This run uses the IHP SG13G2 PDK with a modified .lib file. The gates' delay, capacitance and power values were changed, so the results differ from those of the original IHP SG13G2. The other PDK files (.lef, .gds, wire RC) are unchanged.

[config.mk]
export PLATFORM = ihp-sg13g2
export DESIGN_NAME = enc_par_serializer
export DESIGN_NICKNAME = d
export VERILOG_FILES = /design/src/rtl/encoder_pkg.sv /design/src/rtl/enc_par_beat_sel.sv /design/src/rtl/enc_par_serializer.sv
export SDC_FILE = /design/constraint.sdc
export NUM_CORES = 1
export LEC_CHECK = 0
export BUFFER_PORTS_ARGS = -buffer_cell sg13g2_buf_2
export CAP_MARGIN = 15
export CORE_UTILIZATION = 61
export CTS_CLUSTER_DIAMETER = 50
export DETAILED_ROUTE_END_ITERATION = 7
export GPL_ROUTABILITY_DRIVEN = 0
export LIB_FILES = /design/modified/sg13g2_stdcell_typ_1p20V_25C.lib
export PLACE_DENSITY_LB_ADDON = 0.15
export SKIP_LAST_GASP = 1
export SLEW_MARGIN = 20
export SYNTH_ARGS = -nofsm -noshare
export SYNTH_HDL_FRONTEND = slang
export SYNTH_SLANG_ARGS = --single-unit
[constraint.sdc]
create_clock -name clk -period 5.25 [get_ports clk]
set_clock_uncertainty 0.15 [all_clocks]
set_input_delay 0.7875 -clock clk [delete_from_list [all_inputs] [get_ports clk]]
set_output_delay 0.7875 -clock clk [all_outputs]
set_load 0.02 [all_outputs]
[src/rtl/encoder_pkg.sv]
// Shared encoder constants and derived beat geometry for the parity serializer.
package encoder_pkg;

    localparam int EGF_DIM     = 8;   // bits per GF symbol
    localparam int RSC_PAR_LEN = 16;  // parity symbols per codeword
    localparam int ENC_SYM     = 3;   // symbols per output beat
    localparam int PRO_PHASE   = 0;   // phase offset of the upstream parity processor

    // Beats needed to carry len symbols es at a time.
    function automatic int nb_of(input int len, input int es);
        return (len + es - 1) / es;
    endfunction

    // Valid symbols in the final (possibly partial) beat.
    function automatic int last_cnt_of(input int len, input int es);
        return len - (nb_of(len, es) - 1) * es;
    endfunction

    // Beat index width; at least one bit even for a single-beat codeword.
    function automatic int bidx_w_of(input int nb);
        return (nb > 1) ? $clog2(nb) : 1;
    endfunction

    localparam int NB       = nb_of(RSC_PAR_LEN, ENC_SYM);
    localparam int LAST_CNT = last_cnt_of(RSC_PAR_LEN, ENC_SYM);
    localparam int BIDX_W   = bidx_w_of(NB);

endpackage

[src/rtl/enc_par_beat_sel.sv]
// Combinational beat slicer: picks the symbols of beat beat_idx out of a
// parity vector, highest-order symbol first, earliest symbol in the top slot.
module enc_par_beat_sel #(
    parameter int EGF_DIM     = encoder_pkg::EGF_DIM,
    parameter int RSC_PAR_LEN = encoder_pkg::RSC_PAR_LEN,
    parameter int ENC_SYM     = encoder_pkg::ENC_SYM,
    parameter int BIDX_W      = encoder_pkg::BIDX_W
) (
    input  logic [RSC_PAR_LEN*EGF_DIM-1:0] vec,
    input  logic [BIDX_W-1:0]              beat_idx,
    output logic [ENC_SYM*EGF_DIM-1:0]     data,
    output logic [$clog2(ENC_SYM+1)-1:0]   cnt,
    output logic                           last
);
    import encoder_pkg::*;

    localparam int CNT_W = $clog2(ENC_SYM + 1);
    localparam int NBEATS = nb_of(RSC_PAR_LEN, ENC_SYM);
    localparam logic [BIDX_W-1:0] LAST_IDX  = BIDX_W'(NBEATS - 1);
    localparam logic [CNT_W-1:0]  CNT_FULL  = CNT_W'(ENC_SYM);
    localparam logic [CNT_W-1:0]  CNT_LAST  = CNT_W'(last_cnt_of(RSC_PAR_LEN, ENC_SYM));

    // Slot s maps to symbol top - k*ENC_SYM - (ENC_SYM-1-s); slots below symbol 0 read as zero.
    always_comb begin
        int idx;
        idx  = 0;
        data = '0;
        for (int s = 0; s < ENC_SYM; s++) begin
            idx = RSC_PAR_LEN - 1 - int'(beat_idx) * ENC_SYM - (ENC_SYM - 1 - s);
            if (idx >= 0 && idx < RSC_PAR_LEN)
                data[s*EGF_DIM +: EGF_DIM] = vec[idx*EGF_DIM +: EGF_DIM];
        end
        last = (beat_idx == LAST_IDX);
        cnt  = last ? CNT_LAST : CNT_FULL;
    end

endmodule

[src/rtl/enc_par_serializer.sv]
// Two-entry ping-pong parity buffer feeding an ENC_SYM-wide beat stream.
module enc_par_serializer #(
    parameter int EGF_DIM     = encoder_pkg::EGF_DIM,
    parameter int RSC_PAR_LEN = encoder_pkg::RSC_PAR_LEN,
    parameter int ENC_SYM     = encoder_pkg::ENC_SYM
) (
    input  logic                           clk,
    input  logic                           rst,
    input  logic                           par_in_valid,
    output logic                           par_in_ready,
    input  logic [RSC_PAR_LEN*EGF_DIM-1:0] par_in_data,
    output logic                           par_out_valid,
    input  logic                           par_out_ready,
    output logic [ENC_SYM*EGF_DIM-1:0]     par_out_data,
    output logic [$clog2(ENC_SYM+1)-1:0]   par_out_cnt,
    output logic                           par_out_last
);
    import encoder_pkg::*;

    localparam int VEC_W  = RSC_PAR_LEN * EGF_DIM;
    localparam int BEAT_W = ENC_SYM * EGF_DIM;
    localparam int CNT_W  = $clog2(ENC_SYM + 1);
    localparam int NBEATS = nb_of(RSC_PAR_LEN, ENC_SYM);
    localparam int BIDX_W = bidx_w_of(NBEATS);
    localparam logic [BIDX_W-1:0] LAST_IDX = BIDX_W'(NBEATS - 1);
    localparam logic [CNT_W-1:0]  CNT_LAST = CNT_W'(last_cnt_of(RSC_PAR_LEN, ENC_SYM));

    logic [1:0][VEC_W-1:0] entry;
    logic [1:0]            full, full_nxt;
    logic                  wr_ptr, rd_ptr, wr_ptr_nxt, rd_ptr_nxt;
    logic [BIDX_W-1:0]     beat_idx, beat_idx_nxt;
    logic                  wr_fire, rd_fire, drain;
    logic [VEC_W-1:0]      sel_vec;
    logic [BEAT_W-1:0]     beat_data;
    logic [CNT_W-1:0]      beat_cnt;
    logic                  beat_last;

    // Handshakes are functions of registered state only.
    assign par_in_ready  = !full[wr_ptr];
    assign par_out_valid = full[rd_ptr];

    // Next-state: pointer/beat advance and occupancy; a same-cycle write and drain both land.
    always_comb begin
        wr_fire      = par_in_valid & par_in_ready;
        rd_fire      = par_out_valid & par_out_ready;
        drain        = rd_fire && (beat_idx == LAST_IDX);
        beat_idx_nxt = beat_idx;
        if (rd_fire)
            beat_idx_nxt = drain ? '0 : BIDX_W'(beat_idx + 1'b1);
        rd_ptr_nxt = rd_ptr ^ drain;
        wr_ptr_nxt = wr_ptr ^ wr_fire;
        full_nxt   = full;
        for (int i = 0; i < 2; i++) begin
            if (drain && rd_ptr == 1'(i)) full_nxt[i] = 1'b0;
            if (wr_fire && wr_ptr == 1'(i)) full_nxt[i] = 1'b1;
        end
        // The head entry may be the one being written this very cycle.
        sel_vec = (wr_fire && wr_ptr == rd_ptr_nxt) ? par_in_data : entry[rd_ptr_nxt];
    end

    enc_par_beat_sel #(
        .EGF_DIM     (EGF_DIM),
        .RSC_PAR_LEN (RSC_PAR_LEN),
        .ENC_SYM     (ENC_SYM),
        .BIDX_W      (BIDX_W)
    ) u_beat_sel (
        .vec      (sel_vec),
        .beat_idx (beat_idx_nxt),
        .data     (beat_data),
        .cnt      (beat_cnt),
        .last     (beat_last)
    );

    // State and output registers; outputs preload the beat the next state will present.
    always_ff @(posedge clk or posedge rst) begin
        if (rst) begin
            entry        <= '0;
            full         <= '0;
            wr_ptr       <= 1'b0;
            rd_ptr       <= 1'b0;
            beat_idx     <= '0;
            par_out_data <= '0;
            par_out_cnt  <= '0;
            par_out_last <= 1'b0;
        end else begin
            if (wr_fire) entry[wr_ptr] <= par_in_data;
            full     <= full_nxt;
            wr_ptr   <= wr_ptr_nxt;
            rd_ptr   <= rd_ptr_nxt;
            beat_idx <= beat_idx_nxt;
            if (full_nxt[rd_ptr_nxt]) begin
                par_out_data <= beat_data;
                par_out_cnt  <= beat_cnt;
                par_out_last <= beat_last;
            end else begin
                par_out_data <= '0;
                par_out_cnt  <= '0;
                par_out_last <= 1'b0;
            end
        end
    end

    a_no_overwrite: assert property (@(posedge clk) disable iff (rst) !(wr_fire && full[wr_ptr]));
    a_cnt_nonzero:  assert property (@(posedge clk) disable iff (rst) par_out_valid |-> par_out_cnt != '0);
    a_last_cnt:     assert property (@(posedge clk) disable iff (rst) par_out_last |-> par_out_cnt == CNT_LAST);

endmodule
[ihp-sg13g2_excerpts/config.mk]
# Excerpt of ihp-sg13g2/config.mk
# A value set with ?= is a default, which the design's own settings replace.
export DONT_USE_CELLS += \
sg13g2_lgcp_1 \
sg13g2_sighold \
sg13g2_slgcp_1 \
sg13g2_dfrbp_2
export IO_PLACER_V ?= Metal2
export IO_PLACER_H ?= Metal3
export MIN_ROUTING_LAYER    ?= Metal2
export MAX_ROUTING_LAYER    ?= Metal5
[ihp-sg13g2_excerpts/tech.lef]
# Excerpt of ihp-sg13g2/lef/sg13g2_tech.lef
LAYER Metal1
  TYPE ROUTING ;
  DIRECTION HORIZONTAL ;
  PITCH 0.42 ;
  WIDTH 0.16 ;
END Metal1
LAYER Metal2
  TYPE ROUTING ;
  DIRECTION VERTICAL ;
  PITCH 0.48 ;
  WIDTH 0.20 ;
END Metal2
LAYER Metal3
  TYPE ROUTING ;
  DIRECTION HORIZONTAL ;
  PITCH 0.42 ;
  WIDTH 0.20 ;
END Metal3
LAYER Metal4
  TYPE ROUTING ;
  DIRECTION VERTICAL ;
  PITCH 0.48 ;
  WIDTH 0.20 ;
END Metal4
LAYER Metal5
  TYPE ROUTING ;
  DIRECTION HORIZONTAL ;
  PITCH 0.42 ;
  WIDTH 0.20 ;
END Metal5
# Excerpt of ihp-sg13g2/lef/sg13g2_stdcell.lef
SITE CoreSite
  CLASS CORE ;
  SIZE 0.48 BY 3.78 ;
END CoreSite
[ihp-sg13g2_excerpts/setRC.tcl]
# Excerpt of ihp-sg13g2/setRC.tcl
# kohm/um and pF/um, for estimates until the routed wires are extracted.
set_layer_rc -layer Metal2 -resistance 2.53519E-03 -capacitance 1.69121E-04
set_layer_rc -layer Metal3 -resistance 1.54329E-03 -capacitance 1.82832E-04
set_layer_rc -layer Metal4 -resistance 6.31424E-04 -capacitance 1.66454E-04
set_layer_rc -layer Metal5 -resistance 6.84051E-04 -capacitance 8.57431E-05
set_wire_rc -signal -resistance 2.07259E-03 -capacitance 1.73072E-04
set_wire_rc -clock -resistance 2.48603E-03 -capacitance 1.44812E-04
[ihp-sg13g2_excerpts/modified/cells.lib]
/* Modified .lib (not the original IHP SG13G2 values) */
/* Excerpt of the modified library that the flow read. Cells: for some kinds of gate, the type with
   the most total area after synthesis (run 1). It also covers part of the worst setup path after
   layout (run 1). Delay tables are given for some arcs of that path, cut to the rows and columns
   near its slews and loads. Where several tables fit an arc's edges, the slowest sets its delay;
   tables that set no delay on this path are left out. The other tables are samples, cut to their
   first index points. Everything else is left out. */
/* /design/modified/sg13g2_stdcell_typ_1p20V_25C.lib (modified) */
library (sg13g2_stdcell_typ_1p20V_25C) {
  delay_model : table_lookup;
  capacitive_load_unit (1,pf);
  leakage_power_unit : "1pW";
  time_unit : "1ns";
  voltage_unit : "1V";
  nom_voltage : 1.2;
  power_lut_template (POWER_7x7ds1) {
    variable_1 : input_transition_time;
    variable_2 : total_output_net_capacitance;
  }
  lu_table_template (TIMING_DELAY_7x7ds1) {
    variable_1 : input_net_transition;
    variable_2 : total_output_net_capacitance;
  }
  power_lut_template (passive_POWER_7x1ds1) {
    variable_1 : input_transition_time;
  }
  cell (sg13g2_a21oi_1) {
    area : 9.072;
    cell_leakage_power : 46.9356;
    pin (Y) {
      direction : "output";
      function : "!((A1*A2)+B1)";
    }
    pin (A1) {
      direction : "input";
      capacitance : 0.00295364;
    }
    pin (A2) {
      direction : "input";
      capacitance : 0.0029885;
    }
    pin (B1) {
      direction : "input";
      capacitance : 0.00282072;
    }
  }
  cell (sg13g2_a221oi_1) {
    area : 14.5152;
    pin (Y) {
      direction : "output";
      function : "!((A1*A2)+(B1*B2)+C1)";
      timing () {
        related_pin : "B1";
        timing_sense : negative_unate;
        timing_type : combinational;
        when : "(A1 * !A2 * B2 * !C1)";
        cell_fall (TIMING_DELAY_7x7ds1) {
          index_1 ("0.0186, 0.0966, 0.174");
          index_2 ("0.001, 0.0234");
          values ( \
            "0.035188, 0.108218", \
            "0.0594711, 0.140808", \
            "0.0749286, 0.169569" \
          );
        }
      }
    }
    pin (A1) {
      direction : "input";
      capacitance : 0.00290722;
    }
    pin (A2) {
      direction : "input";
      capacitance : 0.00294242;
    }
    pin (B1) {
      direction : "input";
      capacitance : 0.00286604;
    }
    pin (B2) {
      direction : "input";
      capacitance : 0.00296018;
    }
    pin (C1) {
      direction : "input";
      capacitance : 0.00279878;
    }
  }
  cell (sg13g2_and2_1) {
    area : 9.072;
    cell_leakage_power : 57.7962;
    pin (X) {
      direction : "output";
      function : "(A*B)";
      timing () {
        related_pin : "A";
        timing_sense : positive_unate;
        timing_type : combinational;
        cell_rise (TIMING_DELAY_7x7ds1) {
          index_1 ("0.0186, 0.0966, 0.174");
          index_2 ("0.001, 0.0234");
          values ( \
            "0.0676235, 0.137784", \
            "0.100457, 0.17161", \
            "0.122003, 0.193999" \
          );
        }
      }
    }
    pin (A) {
      direction : "input";
      capacitance : 0.00211032;
    }
    pin (B) {
      direction : "input";
      capacitance : 0.00210498;
    }
  }
  cell (sg13g2_buf_1) {
    area : 7.2576;
    cell_leakage_power : 67.2934;
    pin (X) {
      direction : "output";
      function : "A";
    }
    pin (A) {
      direction : "input";
      capacitance : 0.00235393;
    }
  }
  cell (sg13g2_buf_2) {
    area : 9.072;
    pin (X) {
      direction : "output";
      function : "A";
      timing () {
        related_pin : "A";
        timing_sense : positive_unate;
        timing_type : combinational;
        cell_rise (TIMING_DELAY_7x7ds1) {
          index_1 ("0.0186, 0.0966, 0.174");
          index_2 ("0.001, 0.0468");
          values ( \
            "0.0527042, 0.11863", \
            "0.0878979, 0.15484", \
            "0.110669, 0.179003" \
          );
        }
      }
    }
    pin (A) {
      direction : "input";
      capacitance : 0.00272403;
    }
  }
  cell (sg13g2_dfrbpq_1) {
    area : 48.9888;
    cell_leakage_power : 403.308;
    pin (Q) {
      direction : "output";
      function : "IQ";
      timing () {
        related_pin : "CLK";
        timing_sense : non_unate;
        timing_type : rising_edge;
        cell_rise (TIMING_DELAY_7x7ds1) {
          index_1 ("0.0186, 0.0966, 0.174");
          index_2 ("0.001, 0.0234, 0.039");
          values ( \
            "0.167254, 0.237065, 0.283413", \
            "0.207455, 0.277881, 0.324353", \
            "0.234921, 0.305218, 0.351678" \
          );
        }
      }
    }
    pin (CLK) {
      direction : "input";
      capacitance : 0.00199417;
      internal_power () {
        rise_power (passive_POWER_7x1ds1) {
          index_1 ("0.0186, 0.0966, 0.174");
          values ( \
            "0.0176749, 0.0170568, 0.017099" \
          );
        }
      }
    }
    pin (D) {
      direction : "input";
      capacitance : 0.00102213;
    }
    pin (RESET_B) {
      direction : "input";
      capacitance : 0.0036624;
    }
    ff (IQ,IQN) {
      clear : "RESET_B'";
      clocked_on : "CLK";
      next_state : "D";
    }
  }
  cell (sg13g2_inv_1) {
    area : 5.4432;
    cell_leakage_power : 24.5712;
    pin (Y) {
      direction : "output";
      function : "!(A)";
    }
    pin (A) {
      direction : "input";
      capacitance : 0.00200722;
    }
  }
  cell (sg13g2_inv_8) {
    area : 18.144;
    pin (Y) {
      direction : "output";
      function : "!(A)";
      timing () {
        related_pin : "A";
        timing_sense : negative_unate;
        timing_type : combinational;
        cell_rise (TIMING_DELAY_7x7ds1) {
          index_1 ("0.0966, 0.174");
          index_2 ("0.001, 0.1872");
          values ( \
            "0.0273451, 0.115584", \
            "0.033309, 0.146203" \
          );
        }
      }
    }
    pin (A) {
      direction : "input";
      capacitance : 0.0157155;
    }
  }
  cell (sg13g2_mux2_1) {
    area : 18.144;
    cell_leakage_power : 177.364;
    pin (X) {
      direction : "output";
      function : "(!S*A0)+(S*A1)";
      timing () {
        related_pin : "A1";
        timing_sense : positive_unate;
        timing_type : combinational;
        cell_fall (TIMING_DELAY_7x7ds1) {
          index_1 ("0.0186, 0.0966, 0.174");
          index_2 ("0.0234, 0.039");
          values ( \
            "0.190662, 0.232306", \
            "0.226925, 0.268785", \
            "0.25595, 0.298116" \
          );
        }
      }
      internal_power () {
        related_pin : "S";
        rise_power (POWER_7x7ds1) {
          index_1 ("0.0186, 0.0966, 0.174");
          index_2 ("0.001, 0.0234, 0.039");
          values ( \
            "0.00971214, 0.0101194, 0.0101488", \
            "0.00961441, 0.010001, 0.0100635", \
            "0.00958103, 0.00989186, 0.00995777" \
          );
        }
      }
    }
    pin (A0) {
      direction : "input";
      capacitance : 0.00197419;
    }
    pin (A1) {
      direction : "input";
      capacitance : 0.00204807;
    }
    pin (S) {
      direction : "input";
      capacitance : 0.00358572;
    }
  }
  cell (sg13g2_nand2_1) {
    area : 7.2576;
    cell_leakage_power : 64.184;
    pin (Y) {
      direction : "output";
      function : "!(A*B)";
    }
    pin (A) {
      direction : "input";
      capacitance : 0.00291479;
    }
    pin (B) {
      direction : "input";
      capacitance : 0.0030079;
    }
  }
  cell (sg13g2_nand3_1) {
    area : 9.072;
    pin (Y) {
      direction : "output";
      function : "!(A*B*C)";
      timing () {
        related_pin : "C";
        timing_sense : negative_unate;
        timing_type : combinational;
        cell_fall (TIMING_DELAY_7x7ds1) {
          index_1 ("0.0966, 0.174");
          index_2 ("0.001, 0.0234");
          values ( \
            "0.0911822, 0.246139", \
            "0.109878, 0.275201" \
          );
        }
      }
    }
    pin (A) {
      direction : "input";
      capacitance : 0.00290857;
    }
    pin (B) {
      direction : "input";
      capacitance : 0.00303958;
    }
    pin (C) {
      direction : "input";
      capacitance : 0.00300896;
    }
  }
  cell (sg13g2_nor2_1) {
    area : 7.2576;
    cell_leakage_power : 59.7049;
    pin (Y) {
      direction : "output";
      function : "!(A+B)";
    }
    pin (A) {
      direction : "input";
      capacitance : 0.00261498;
    }
    pin (B) {
      direction : "input";
      capacitance : 0.00251039;
    }
  }
  cell (sg13g2_nor2b_2) {
    area : 12.7008;
    pin (Y) {
      direction : "output";
      function : "!(A+!B_N)";
      timing () {
        related_pin : "B_N";
        timing_sense : positive_unate;
        timing_type : combinational;
        cell_rise (TIMING_DELAY_7x7ds1) {
          index_1 ("0.0186, 0.0966");
          index_2 ("0.001, 0.0468");
          values ( \
            "0.0683449, 0.186164", \
            "0.101428, 0.21935" \
          );
        }
      }
    }
    pin (A) {
      direction : "input";
      capacitance : 0.00487762;
    }
    pin (B_N) {
      direction : "input";
      capacitance : 0.0023052;
    }
  }
  cell (sg13g2_o21ai_1) {
    area : 9.072;
    cell_leakage_power : 48.1232;
    pin (Y) {
      direction : "output";
      function : "!((A1+A2)*B1)";
      timing () {
        related_pin : "A2";
        timing_sense : negative_unate;
        timing_type : combinational;
        cell_rise (TIMING_DELAY_7x7ds1) {
          index_1 ("0.0966, 0.174, 0.3294");
          index_2 ("0.001, 0.0234");
          values ( \
            "0.0799866, 0.229313", \
            "0.0987732, 0.260983", \
            "0.125877, 0.319858" \
          );
        }
      }
      internal_power () {
        related_pin : "B1";
        rise_power (POWER_7x7ds1) {
          index_1 ("0.0186, 0.0966");
          index_2 ("0.001, 0.0234");
          values ( \
            "0.00169162, 0.0022046", \
            "0.00153842, 0.00196884" \
          );
        }
      }
    }
    pin (A1) {
      direction : "input";
      capacitance : 0.00357384;
    }
    pin (A2) {
      direction : "input";
      capacitance : 0.00354104;
    }
    pin (B1) {
      direction : "input";
      capacitance : 0.00340221;
    }
  }
  cell (sg13g2_or3_1) {
    area : 12.7008;
    cell_leakage_power : 51.2077;
    pin (X) {
      direction : "output";
      function : "(A+B+C)";
      timing () {
        related_pin : "A";
        timing_sense : positive_unate;
        timing_type : combinational;
        cell_rise (TIMING_DELAY_7x7ds1) {
          index_1 ("0.0186, 0.0966");
          index_2 ("0.001, 0.0234, 0.039");
          values ( \
            "0.0787588, 0.16128, 0.214607", \
            "0.128639, 0.211642, 0.264919" \
          );
        }
      }
    }
    pin (A) {
      direction : "input";
      capacitance : 0.00249046;
    }
    pin (B) {
      direction : "input";
      capacitance : 0.00242652;
    }
    pin (C) {
      direction : "input";
      capacitance : 0.00230696;
    }
  }
  cell (sg13g2_xnor2_1) {
    area : 14.5152;
    cell_leakage_power : 103.227;
    pin (Y) {
      direction : "output";
      function : "!(A^B)";
      timing () {
        related_pin : "A";
        timing_sense : non_unate;
        timing_type : combinational;
        cell_rise (TIMING_DELAY_7x7ds1) {
          index_1 ("0.0186, 0.0966");
          index_2 ("0.001, 0.0234");
          values ( \
            "0.0674512, 0.231155", \
            "0.101603, 0.271043" \
          );
        }
      }
    }
    pin (A) {
      direction : "input";
      capacitance : 0.00489096;
    }
    pin (B) {
      direction : "input";
      capacitance : 0.00442683;
    }
  }
}
# results with the modified .lib
* Use of the excerpt's cells after synthesis (run 1)
** Instances and area
- dfrbpq_1 :: number 290, total area 14206.8 um^2
- mux2_1 :: number 444, total area 8055.9 um^2
- o21ai_1 :: number 144, total area 1306.4 um^2
- a21oi_1 :: number 112, total area 1016.1 um^2
- nand2_1 :: number 138, total area 1001.5 um^2
- a221oi_1 :: number 58, total area 841.9 um^2
- nor2_1 :: number 104, total area 754.8 um^2
- buf_1 :: number 99, total area 718.5 um^2
- buf_2 :: number 54, total area 489.9 um^2
- nand3_1 :: number 43, total area 390.1 um^2
- inv_1 :: number 44, total area 239.5 um^2
- and2_1 :: number 21, total area 190.5 um^2
- or3_1 :: number 7, total area 88.9 um^2
- xnor2_1 :: number 3, total area 43.5 um^2
- inv_8 :: number 1, total area 18.1 um^2
- nor2b_2 :: number 1, total area 12.7 um^2
- other types (25) :: number 272, total area 3725.8 um^2
- total :: number 1835, total area 33101.0 um^2

* Worst setup path after layout (run 1), arc by arc
Loads are pin plus wire capacitance. Wire resistance can move a delay away from a plain table lookup.
** Start of the path
- Path type :: input-to-reg
- Input arrival :: 0.7875 ns
** Arcs
- buf_2 :: timing arc A to X, transitions rise to rise, wire delay to the input 0.0001 ns, input transition 0.0003 ns, load capacitance 0.0190 pF, arc delay 0.0702 ns, output arrival 0.8579 ns
- nor2b_2 :: timing arc B_N to Y, transitions rise to rise, wire delay to the input 0.0001 ns, input transition 0.0452 ns, load capacitance 0.0278 pF, arc delay 0.1485 ns, output arrival 1.0064 ns
- nand3_1 :: timing arc C to Y, transitions rise to fall, wire delay to the input 0.0004 ns, input transition 0.1264 ns, load capacitance 0.0192 pF, arc delay 0.2274 ns, output arrival 1.2342 ns
- a21o_1 :: timing arc A2 to X, transitions fall to fall, wire delay to the input 0.0002 ns, input transition 0.2151 ns, load capacitance 0.0392 pF, arc delay 0.2048 ns, output arrival 1.4392 ns
- inv_8 :: timing arc A to Y, transitions fall to rise, wire delay to the input 0.0004 ns, input transition 0.1016 ns, load capacitance 0.0278 pF, arc delay 0.0405 ns, output arrival 1.4802 ns
- buf_1 :: timing arc A to X, transitions rise to rise, wire delay to the input 0.0003 ns, input transition 0.0318 ns, load capacitance 0.0434 pF, arc delay 0.1651 ns, output arrival 1.6456 ns
- buf_1 :: timing arc A to X, transitions rise to rise, wire delay to the input 0.0022 ns, input transition 0.1709 ns, load capacitance 0.0357 pF, arc delay 0.1918 ns, output arrival 1.8396 ns
- buf_1 :: timing arc A to X, transitions rise to rise, wire delay to the input 0.0005 ns, input transition 0.1424 ns, load capacitance 0.0364 pF, arc delay 0.1858 ns, output arrival 2.0260 ns
- buf_1 :: timing arc A to X, transitions rise to rise, wire delay to the input 0.0010 ns, input transition 0.1448 ns, load capacitance 0.0456 pF, arc delay 0.2106 ns, output arrival 2.2375 ns
- buf_1 :: timing arc A to X, transitions rise to rise, wire delay to the input 0.0006 ns, input transition 0.1792 ns, load capacitance 0.0255 pF, arc delay 0.1669 ns, output arrival 2.4050 ns
- mux2_1 :: timing arc S to X, transitions rise to fall, wire delay to the input 0.0002 ns, input transition 0.1040 ns, load capacitance 0.0041 pF, arc delay 0.2033 ns, output arrival 2.6085 ns
- mux2_1 :: timing arc A1 to X, transitions fall to fall, wire delay to the input 0.0000 ns, input transition 0.0420 ns, load capacitance 0.0284 pF, arc delay 0.2146 ns, output arrival 2.8232 ns
- nand2_1 :: timing arc B to Y, transitions fall to rise, wire delay to the input 0.0008 ns, input transition 0.1164 ns, load capacitance 0.0082 pF, arc delay 0.0921 ns, output arrival 2.9160 ns
- a22oi_1 :: timing arc A2 to Y, transitions rise to fall, wire delay to the input 0.0001 ns, input transition 0.0703 ns, load capacitance 0.0084 pF, arc delay 0.0779 ns, output arrival 2.9940 ns
- o21ai_1 :: timing arc A2 to Y, transitions fall to rise, wire delay to the input 0.0001 ns, input transition 0.1127 ns, load capacitance 0.0084 pF, arc delay 0.1340 ns, output arrival 3.1281 ns
- a221oi_1 :: timing arc B1 to Y, transitions rise to fall, wire delay to the input 0.0001 ns, input transition 0.1130 ns, load capacitance 0.0072 pF, arc delay 0.0860 ns, output arrival 3.2142 ns
** At the end point
- Arrival :: 3.2143 ns
- Required time :: 5.2560 ns
- Slack :: 2.0418 ns

# results with the modified .lib
==> results of run 1 <==
[cell families (layout without fill, tap and decap cells)]
family,Yosys count,after routing
buffers and inverters,261,525
XOR/XNOR,3,3
AO/OA/AOI/OAI,411,411
multiplexers,456,456
AND/OR/NAND/NOR,414,414
flip-flops,290,290
[metal layers]
| layer | track usage, % | wire, um | share of wire, % | vias to the layer above |
|---|---|---|---|---|
| Metal1 | - | - | - | 7304 |
| Metal3 | 24.6 | 38500 | 45 | 1131 |
| Metal5 | 0.458 | 1570 | 1.8 | - |
| Metal2 | 33.8 | 35500 | 42 | 7489 |
| Metal4 | 2.82 | 9620 | 11 | 184 |
[area by class of cell]
class                      count  area share [%]
clock inverter                18           0.462
clock buffer                  64            6.99
multi-input combinational   1284            44.2
inverter                      48           0.785
timing repair buffer         395            8.64
sequential                   290            38.9
[through the flow]
stage / utilization [%] / instance area [sq um] / std cells
floorplan: - / 33100 / 1835
global placement: 63.1 / 33800 / 2017
detailed placement: 63.1 / 33800 / 2017
CTS: 68.2 / 36500 / 2099
global route: 68.2 / 36500 / 2099
finish: 68.2 / 36500 / 2099
[worst register-to-register path: stages, from the launching register on]
cell and delay, ns:
dfrbpq_1 0.31, and2_2 0.23, nand3_1 0.22, a21o_1 0.21
inv_8 0.04, buf_1 0.17, buf_1 0.19, buf_1 0.19
buf_1 0.21, buf_1 0.17, mux2_1 0.20, mux2_1 0.21
nand2_1 0.09, a22oi_1 0.08, o21ai_1 0.13, a221oi_1 0.09
[power groups by stage]
stage          clock network (mW)  registers [mW]  logic (mW)
2_1_floorplan                   0            7.57        4.38
3_3_place_gp                    0            7.60        5.61
3_5_place_dp                    0            7.62        5.66
4_1_cts                      2.26            7.60        5.70
5_1_grt                      2.35            7.67        6.20
6_report                     2.26            7.59        5.92
[registers in the layout, summed over array words and instances, names as in the netlist]
register	count
par_out_cnt	2
par_out_last	1
entry	256
full	2
par_out_data	24
rd_ptr	1
beat_idx	3
wr_ptr	1
[worst paths after layout]
kind                                             end              startpoint  cells after the start  slack, ns
setup / recovery           par_out_data[7]$_DFF_PP0_           par_out_ready                     16       2.04
hold / removal                entry[252]$_DFFE_PP0P_  entry[252]$_DFFE_PP0P_                      2       0.15
setup reg to reg           par_out_data[7]$_DFF_PP0_   beat_idx[2]$_DFF_PP0_                     15       2.21
hold reg to reg               entry[252]$_DFFE_PP0P_  entry[252]$_DFFE_PP0P_                      2       0.15
max in group asynchronous     entry[174]$_DFFE_PP0P_                     rst                      9       2.87
min in group asynchronous     entry[239]$_DFFE_PP0P_                     rst                      2       0.77
[cell usage after synthesis, drive strengths merged]
cell type / count / share of area (%)
nor2: 107 / 2.4
nor3: 19 / 0.54
o21ai: 144 / 3.9
nand3b: 4 / 0.15
mux2: 452 / 25
buf: 213 / 7.4
nor4: 8 / 0.30
or3: 7 / 0.27
a221oi: 58 / 2.5
and4: 1 / 0.044
a21oi: 120 / 3.4
dfrbpq: 290 / 43
nor2b: 10 / 0.29
or2: 7 / 0.19
nand4: 16 / 0.53
nand3: 43 / 1.2
and3: 7 / 0.27
nand2: 141 / 3.1
xnor2: 3 / 0.13
and2: 22 / 0.61
a22oi: 73 / 2.4
a21o: 16 / 0.61
nand2b: 22 / 0.60
mux4: 4 / 0.46
inv: 48 / 0.87
==> impl_metrics.json, run 1 <==
{
  "cts_hold_repair.buffers": 0,
  "grt_setup_unrepaired": "no",
  "slowest_stage": "nand3_1",
  "drtIter0Drc": 1620,
  "yosys.area_share.xor_xnor_pct": 0.132,
  "diodes": 0,
  "first_pass_iters": 5,
  "wl_mm": 85.2,
  "synthSimpleGateAreaFrac_pct": 10.5,
  "synth_nets": 1967,
  "grt-ovfl-total": 0,
  "power_density_mw_per_mm2": 432,
  "layout_commonest_cell": "mux2_1",
  "hold_ws_ns": 0.148,
  "worst_slack_ns": 2.04,
  "wl_per_cell_um": 40.6,
  "endpoint_kind": "flip-flop",
  "p_int_mw": 11.4,
  "grt_pass1_wl_mm": 124,
  "rows": 61,
  "cts_num_sinks": 290,
  "start_util_pct": 61.8,
  "ant_nets": 0,
  "pwr-share-comb_pct": 37.5,
  "hold_violations": 0,
  "status": "finished, final reports clean",
  "power.switching_mw": 4.33,
  "crit_family": "buffers and inverters",
  "clkPwrFrac_pct": 14.3,
  "crit_chain": "buf_2 > nor2b_2 > nand3_1 > a21o_1 > inv_8 > buf_1 > buf_1 > buf_1 > buf_1 > buf_1 > mux2_1 > mux2_1 > nand2_1 > a22oi_1 > o21ai_1 > a221oi_1",
  "maxCapViolCount": 0,
  "area_growth_pct": 10.3,
  "tns_ns": 0,
  "post-cts-setup-buffers": 0,
  "synth_comb_area_leader": "multiplexers",
  "max_stage_delay_ns": 0.23,
  "die_area_sq_mm": 0.0718,
  "dp_hpwl_mm": 67.5,
  "worstPathRequired_ns": 5.26,
  "dieWidth_um": 268,
  "p_sw_share_pct": 27.5,
  "antenna_found_initial": 0,
  "nFillCells": 2471,
  "layout.nets": 2206,
  "synth.distinct_cells": 41,
  "fmax_ghz": 0.312,
  "crit_arrival_ns": 3.21,
  "path_buf_inv": 7,
  "vias": 16100,
  "multi_input_area_sq_mm": 0.0162,
  "drc": 0,
  "taps": 0,
  "ctsRootBufferMaster": "buf_8",
  "cts_tree": "done",
  "grt_max_degree": 9,
  "synth_compound_area_share_pct": 12.9,
  "final_layout_size_suffix_gt1_share_pct": 12.7,
  "seqPwrFrac_pct": 48.1,
  "htree_num_levels": 3,
  "finalPower_mw": 15.8,
  "fp.coreArea_sq_mm": 0.0536,
  "die_h_um": 268,
  "first_global_vias": 16100,
  "p_leak_nw": 779,
  "netlist_area_sq_mm": 0.0331,
  "ys_seq_area_share_pct": 42.9,
  "synth-warning-count": 1,
  "layout_common_cells": "mux2_1, dfrbpq_1, buf_1",
  "pre_cts_ws_ns": 1.81,
  "startpoint_type": "input port",
  "regArea_sq_mm": 0.0142,
  "synth.area.mux_share_pct": 25.3,
  "hold_class": "flip-flop to flip-flop",
  "setup_viol": 0,
  "grt.total_usage_pct": 15.1,
  "worst_pin_slew_ns": 0.667,
  "drv_slew": 0,
  "ir_drop_v": 0.00808,
  "clkLatencyLatePin_ns": 0.31,
  "pin_count": 161,
  "avgSynthCellArea_sq_um": 18.0,
  "postSynthCellCount": 1835,
  "post-route-min-period_ns": 3.21,
  "relSlewSlack_pct": 73.4,
  "drv_fanout": 0,
  "ys_seq_elements": 290,
  "path_clk_slew_ns": 0.02,
  "postCtsResizedCells": 0,
  "crit_top_cell": "buf_1",
  "port_buffers": 160,
  "critPathMaxFanout": 8,
  "crit_type": "input port to flip-flop",
  "post_drt_via_cell_ratio": 7.67,
  "clockBufferDepth": 3,
  "cts_made_buffers": 55,
  "fin_crit_sh_pct": 61.1
}
Note: power is estimated with default switching activity, not from simulation.
==> run 2: changes to the inputs <==
--- a/config.mk
+++ b/config.mk
@@ -7,7 +7,7 @@
 export LEC_CHECK = 0
 export BUFFER_PORTS_ARGS = -buffer_cell sg13g2_buf_2
 export CAP_MARGIN = 15
-export CORE_UTILIZATION = 61
+export CORE_UTILIZATION = 55
 export CTS_CLUSTER_DIAMETER = 50
 export DETAILED_ROUTE_END_ITERATION = 7
 export GPL_ROUTABILITY_DRIVEN = 0
==> constraint.sdc (replaced) <==
create_clock -name clk -period 2.8 [get_ports clk]
set_clock_uncertainty 0.15 [all_clocks]
set_input_delay 0.42 -clock clk [delete_from_list [all_inputs] [get_ports clk]]
set_output_delay 0.42 -clock clk [all_outputs]
set_load 0.02 [all_outputs]
# results with the modified .lib
==> impl_metrics.json, run 2 (synthesized netlist as in run 1, its figures left out) <==
{
  "status": "finished, final reports clean",
  "largest_reg_flops": 256,
  "cts_tree": "done",
  "r2r_cells": 12,
  "grt_pass1_wl_mm": 128,
  "power_density_mw_per_mm2": 806,
  "maxCapViolCount": 0,
  "crit_arrival_ns": 2.50,
  "clkPwrFrac_pct": 14.1,
  "crit_type": "flip-flop to flip-flop",
  "rows": 64,
  "endpoint": "par_out_data[0]$_DFF_PP0_",
  "post_drt_via_cell_ratio": 7.53,
  "relSlewSlack_pct": 75.6,
  "fp.coreArea_sq_mm": 0.0592,
  "die_h_um": 280,
  "wl_metal4_mm": 9.56,
  "reg2reg_to": "par_out_data[0]$_DFF_PP0_",
  "antenna_found_initial": 0,
  "largestRegisters": "entry (256), par_out_data (24), beat_idx (3)",
  "seqPwrFrac_pct": 47.7,
  "setup_viol": 0,
  "postCtsResizedCells": 0,
  "clockBufferDepth": 3,
  "p_leak_nw": 947,
  "start_util_pct": 55.9,
  "port_buffers": 160,
  "grt-ovfl-total": 0,
  "wl_mm": 88.1,
  "endpoint_kind": "flip-flop",
  "cts_made_buffers": 56,
  "r2r_slack_ns": 0.28,
  "htree_num_levels": 3,
  "final_cells": 2151,
  "worst_pin_slew_ns": 0.612,
  "pwr-share-comb_pct": 38.1,
  "pin_count": 161,
  "grt_max_degree": 9,
  "metal3_length_mm": 39.7,
  "final_core_util_pct": 62.5,
  "ctsRootBufferMaster": "buf_8",
  "p_sw_share_pct": 27.7,
  "layout_commonest_cell": "mux2_1",
  "fmax_ghz": 0.397,
  "top_register": "entry",
  "first_pass_iters": 5,
  "area_growth_pct": 11.8,
  "drtIter0Drc": 1778,
  "ir_drop_v": 0.0297,
  "cts_num_sinks": 290,
  "startpoint_type": "flip-flop",
  "post-cts-setup-buffers": 0,
  "path_clk_slew_ns": 0.02,
  "dp_cells": 2064,
  "cts_hold_repair.buffers": 0,
  "ant_nets": 0,
  "final_layout_size_suffix_gt1_share_pct": 13.6,
  "taps": 0,
  "tns_ns": 0,
  "dieWidth_um": 280,
  "first_global_vias": 16500,
  "wl_per_cell_um": 41.0,
  "worstPathRequired_ns": 2.77,
  "power.switching_mw": 8.25,
  "fin_crit_sh_pct": 90.1,
  "die_area_sq_mm": 0.0786,
  "grt.total_usage_pct": 14.4,
  "p_int_mw": 21.6,
  "drv_fanout": 0,
  "post-route-min-period_ns": 2.52,
  "clkLatencyLatePin_ns": 0.31,
  "worstReg2RegStart": "full[1]$_DFF_PP0_",
  "vias": 16200,
  "layout_common_cells": "mux2_1, dfrbpq_1, buf_1",
  "hold_violations": 0,
  "hold_class": "flip-flop to flip-flop",
  "layout.nets": 2254,
  "grt_setup_unrepaired": "no",
  "drv_slew": 0,
  "metal2Wirelength_mm": 37.5,
  "dp_hpwl_mm": 70.7,
  "critPathMaxFanout": 8,
  "diodes": 0,
  "drc": 0,
  "crit_path_start": "full[1]$_DFF_PP0_"
}
==> run 2: changes by cell type in the layout (fill, tap and decap cells not counted), sizes merged <==
cell,before,now
buf,459,503
inv,66,74
==> run 2: stage by stage <==
step                      area, sq um  setup WS [ns]  power [mW]  hold slack, ns
final                           37000          0.278        29.8           0.155
after global routing            37000          0.205        30.7           0.136
after CTS                       37000          0.381        29.5           0.142
after detailed placement        34300          0.277        25.2           0.144
after global placement          34300          0.345        25.1           0.133
after floorplan                 33100          0.350        22.3           0.123
==> run 2: worst max-delay path, stage by stage, from the launching register on <==
cell and delay [ns]:
dfrbpq_1 0.19, buf_1 0.14, mux2_2 0.21, buf_1 0.19
a21oi_2 0.10, buf_1 0.20, a21oi_1 0.13, or2_1 0.14
o21ai_1 0.20, mux2_1 0.21, a22oi_1 0.06, or3_1 0.24
a221oi_1 0.19
==> run 2: power groups by stage <==
stage	combinational (mW)	sequential [mW]	clock (mW)
after floorplan	8.20	14.1	0
after global placement	10.8	14.2	0
after detailed placement	10.9	14.3	0
after CTS	11.0	14.2	4.22
after global routing	12.0	14.4	4.38
final	11.4	14.2	4.21
==> run 2: worst min-delay path by stage <==
| stage | from | endpoint | slack (ns) | depth (start not counted) |
|---|---|---|---|---|
| finish | entry[244]$_DFFE_PP0P_ | entry[244]$_DFFE_PP0P_ | 0.16 | 2 |
| global route | par_in_data[63] | entry[63]$_DFFE_PP0P_ | 0.14 | 2 |
| CTS | par_in_data[63] | entry[191]$_DFFE_PP0P_ | 0.14 | 2 |
| detailed placement | entry[244]$_DFFE_PP0P_ | entry[244]$_DFFE_PP0P_ | 0.14 | 2 |
| global placement | entry[152]$_DFFE_PP0P_ | entry[152]$_DFFE_PP0P_ | 0.13 | 2 |
| floorplan | entry[188]$_DFFE_PP0P_ | entry[188]$_DFFE_PP0P_ | 0.12 | 2 |
==> run 2: routing by layer <==
layer | vias to the layer above | GRT usage [%] | part of all wire [%]
Metal1 | 7403 | - | -
Metal2 | 7519 | 32.2 | 43
Metal3 | 1139 | 23.7 | 45
Metal4 | 144 | 2.30 | 11
Metal5 | - | 0.252 | 1.5
==> run 2: final cells by class <==
type                       count  area (sq um)
fill                        2961         22200
multi-input combinational   1284         16200
sequential                   290         14200
timing repair buffer         442          3630
clock buffer                  61          2480
inverter                      48           288
clock inverter                26           249
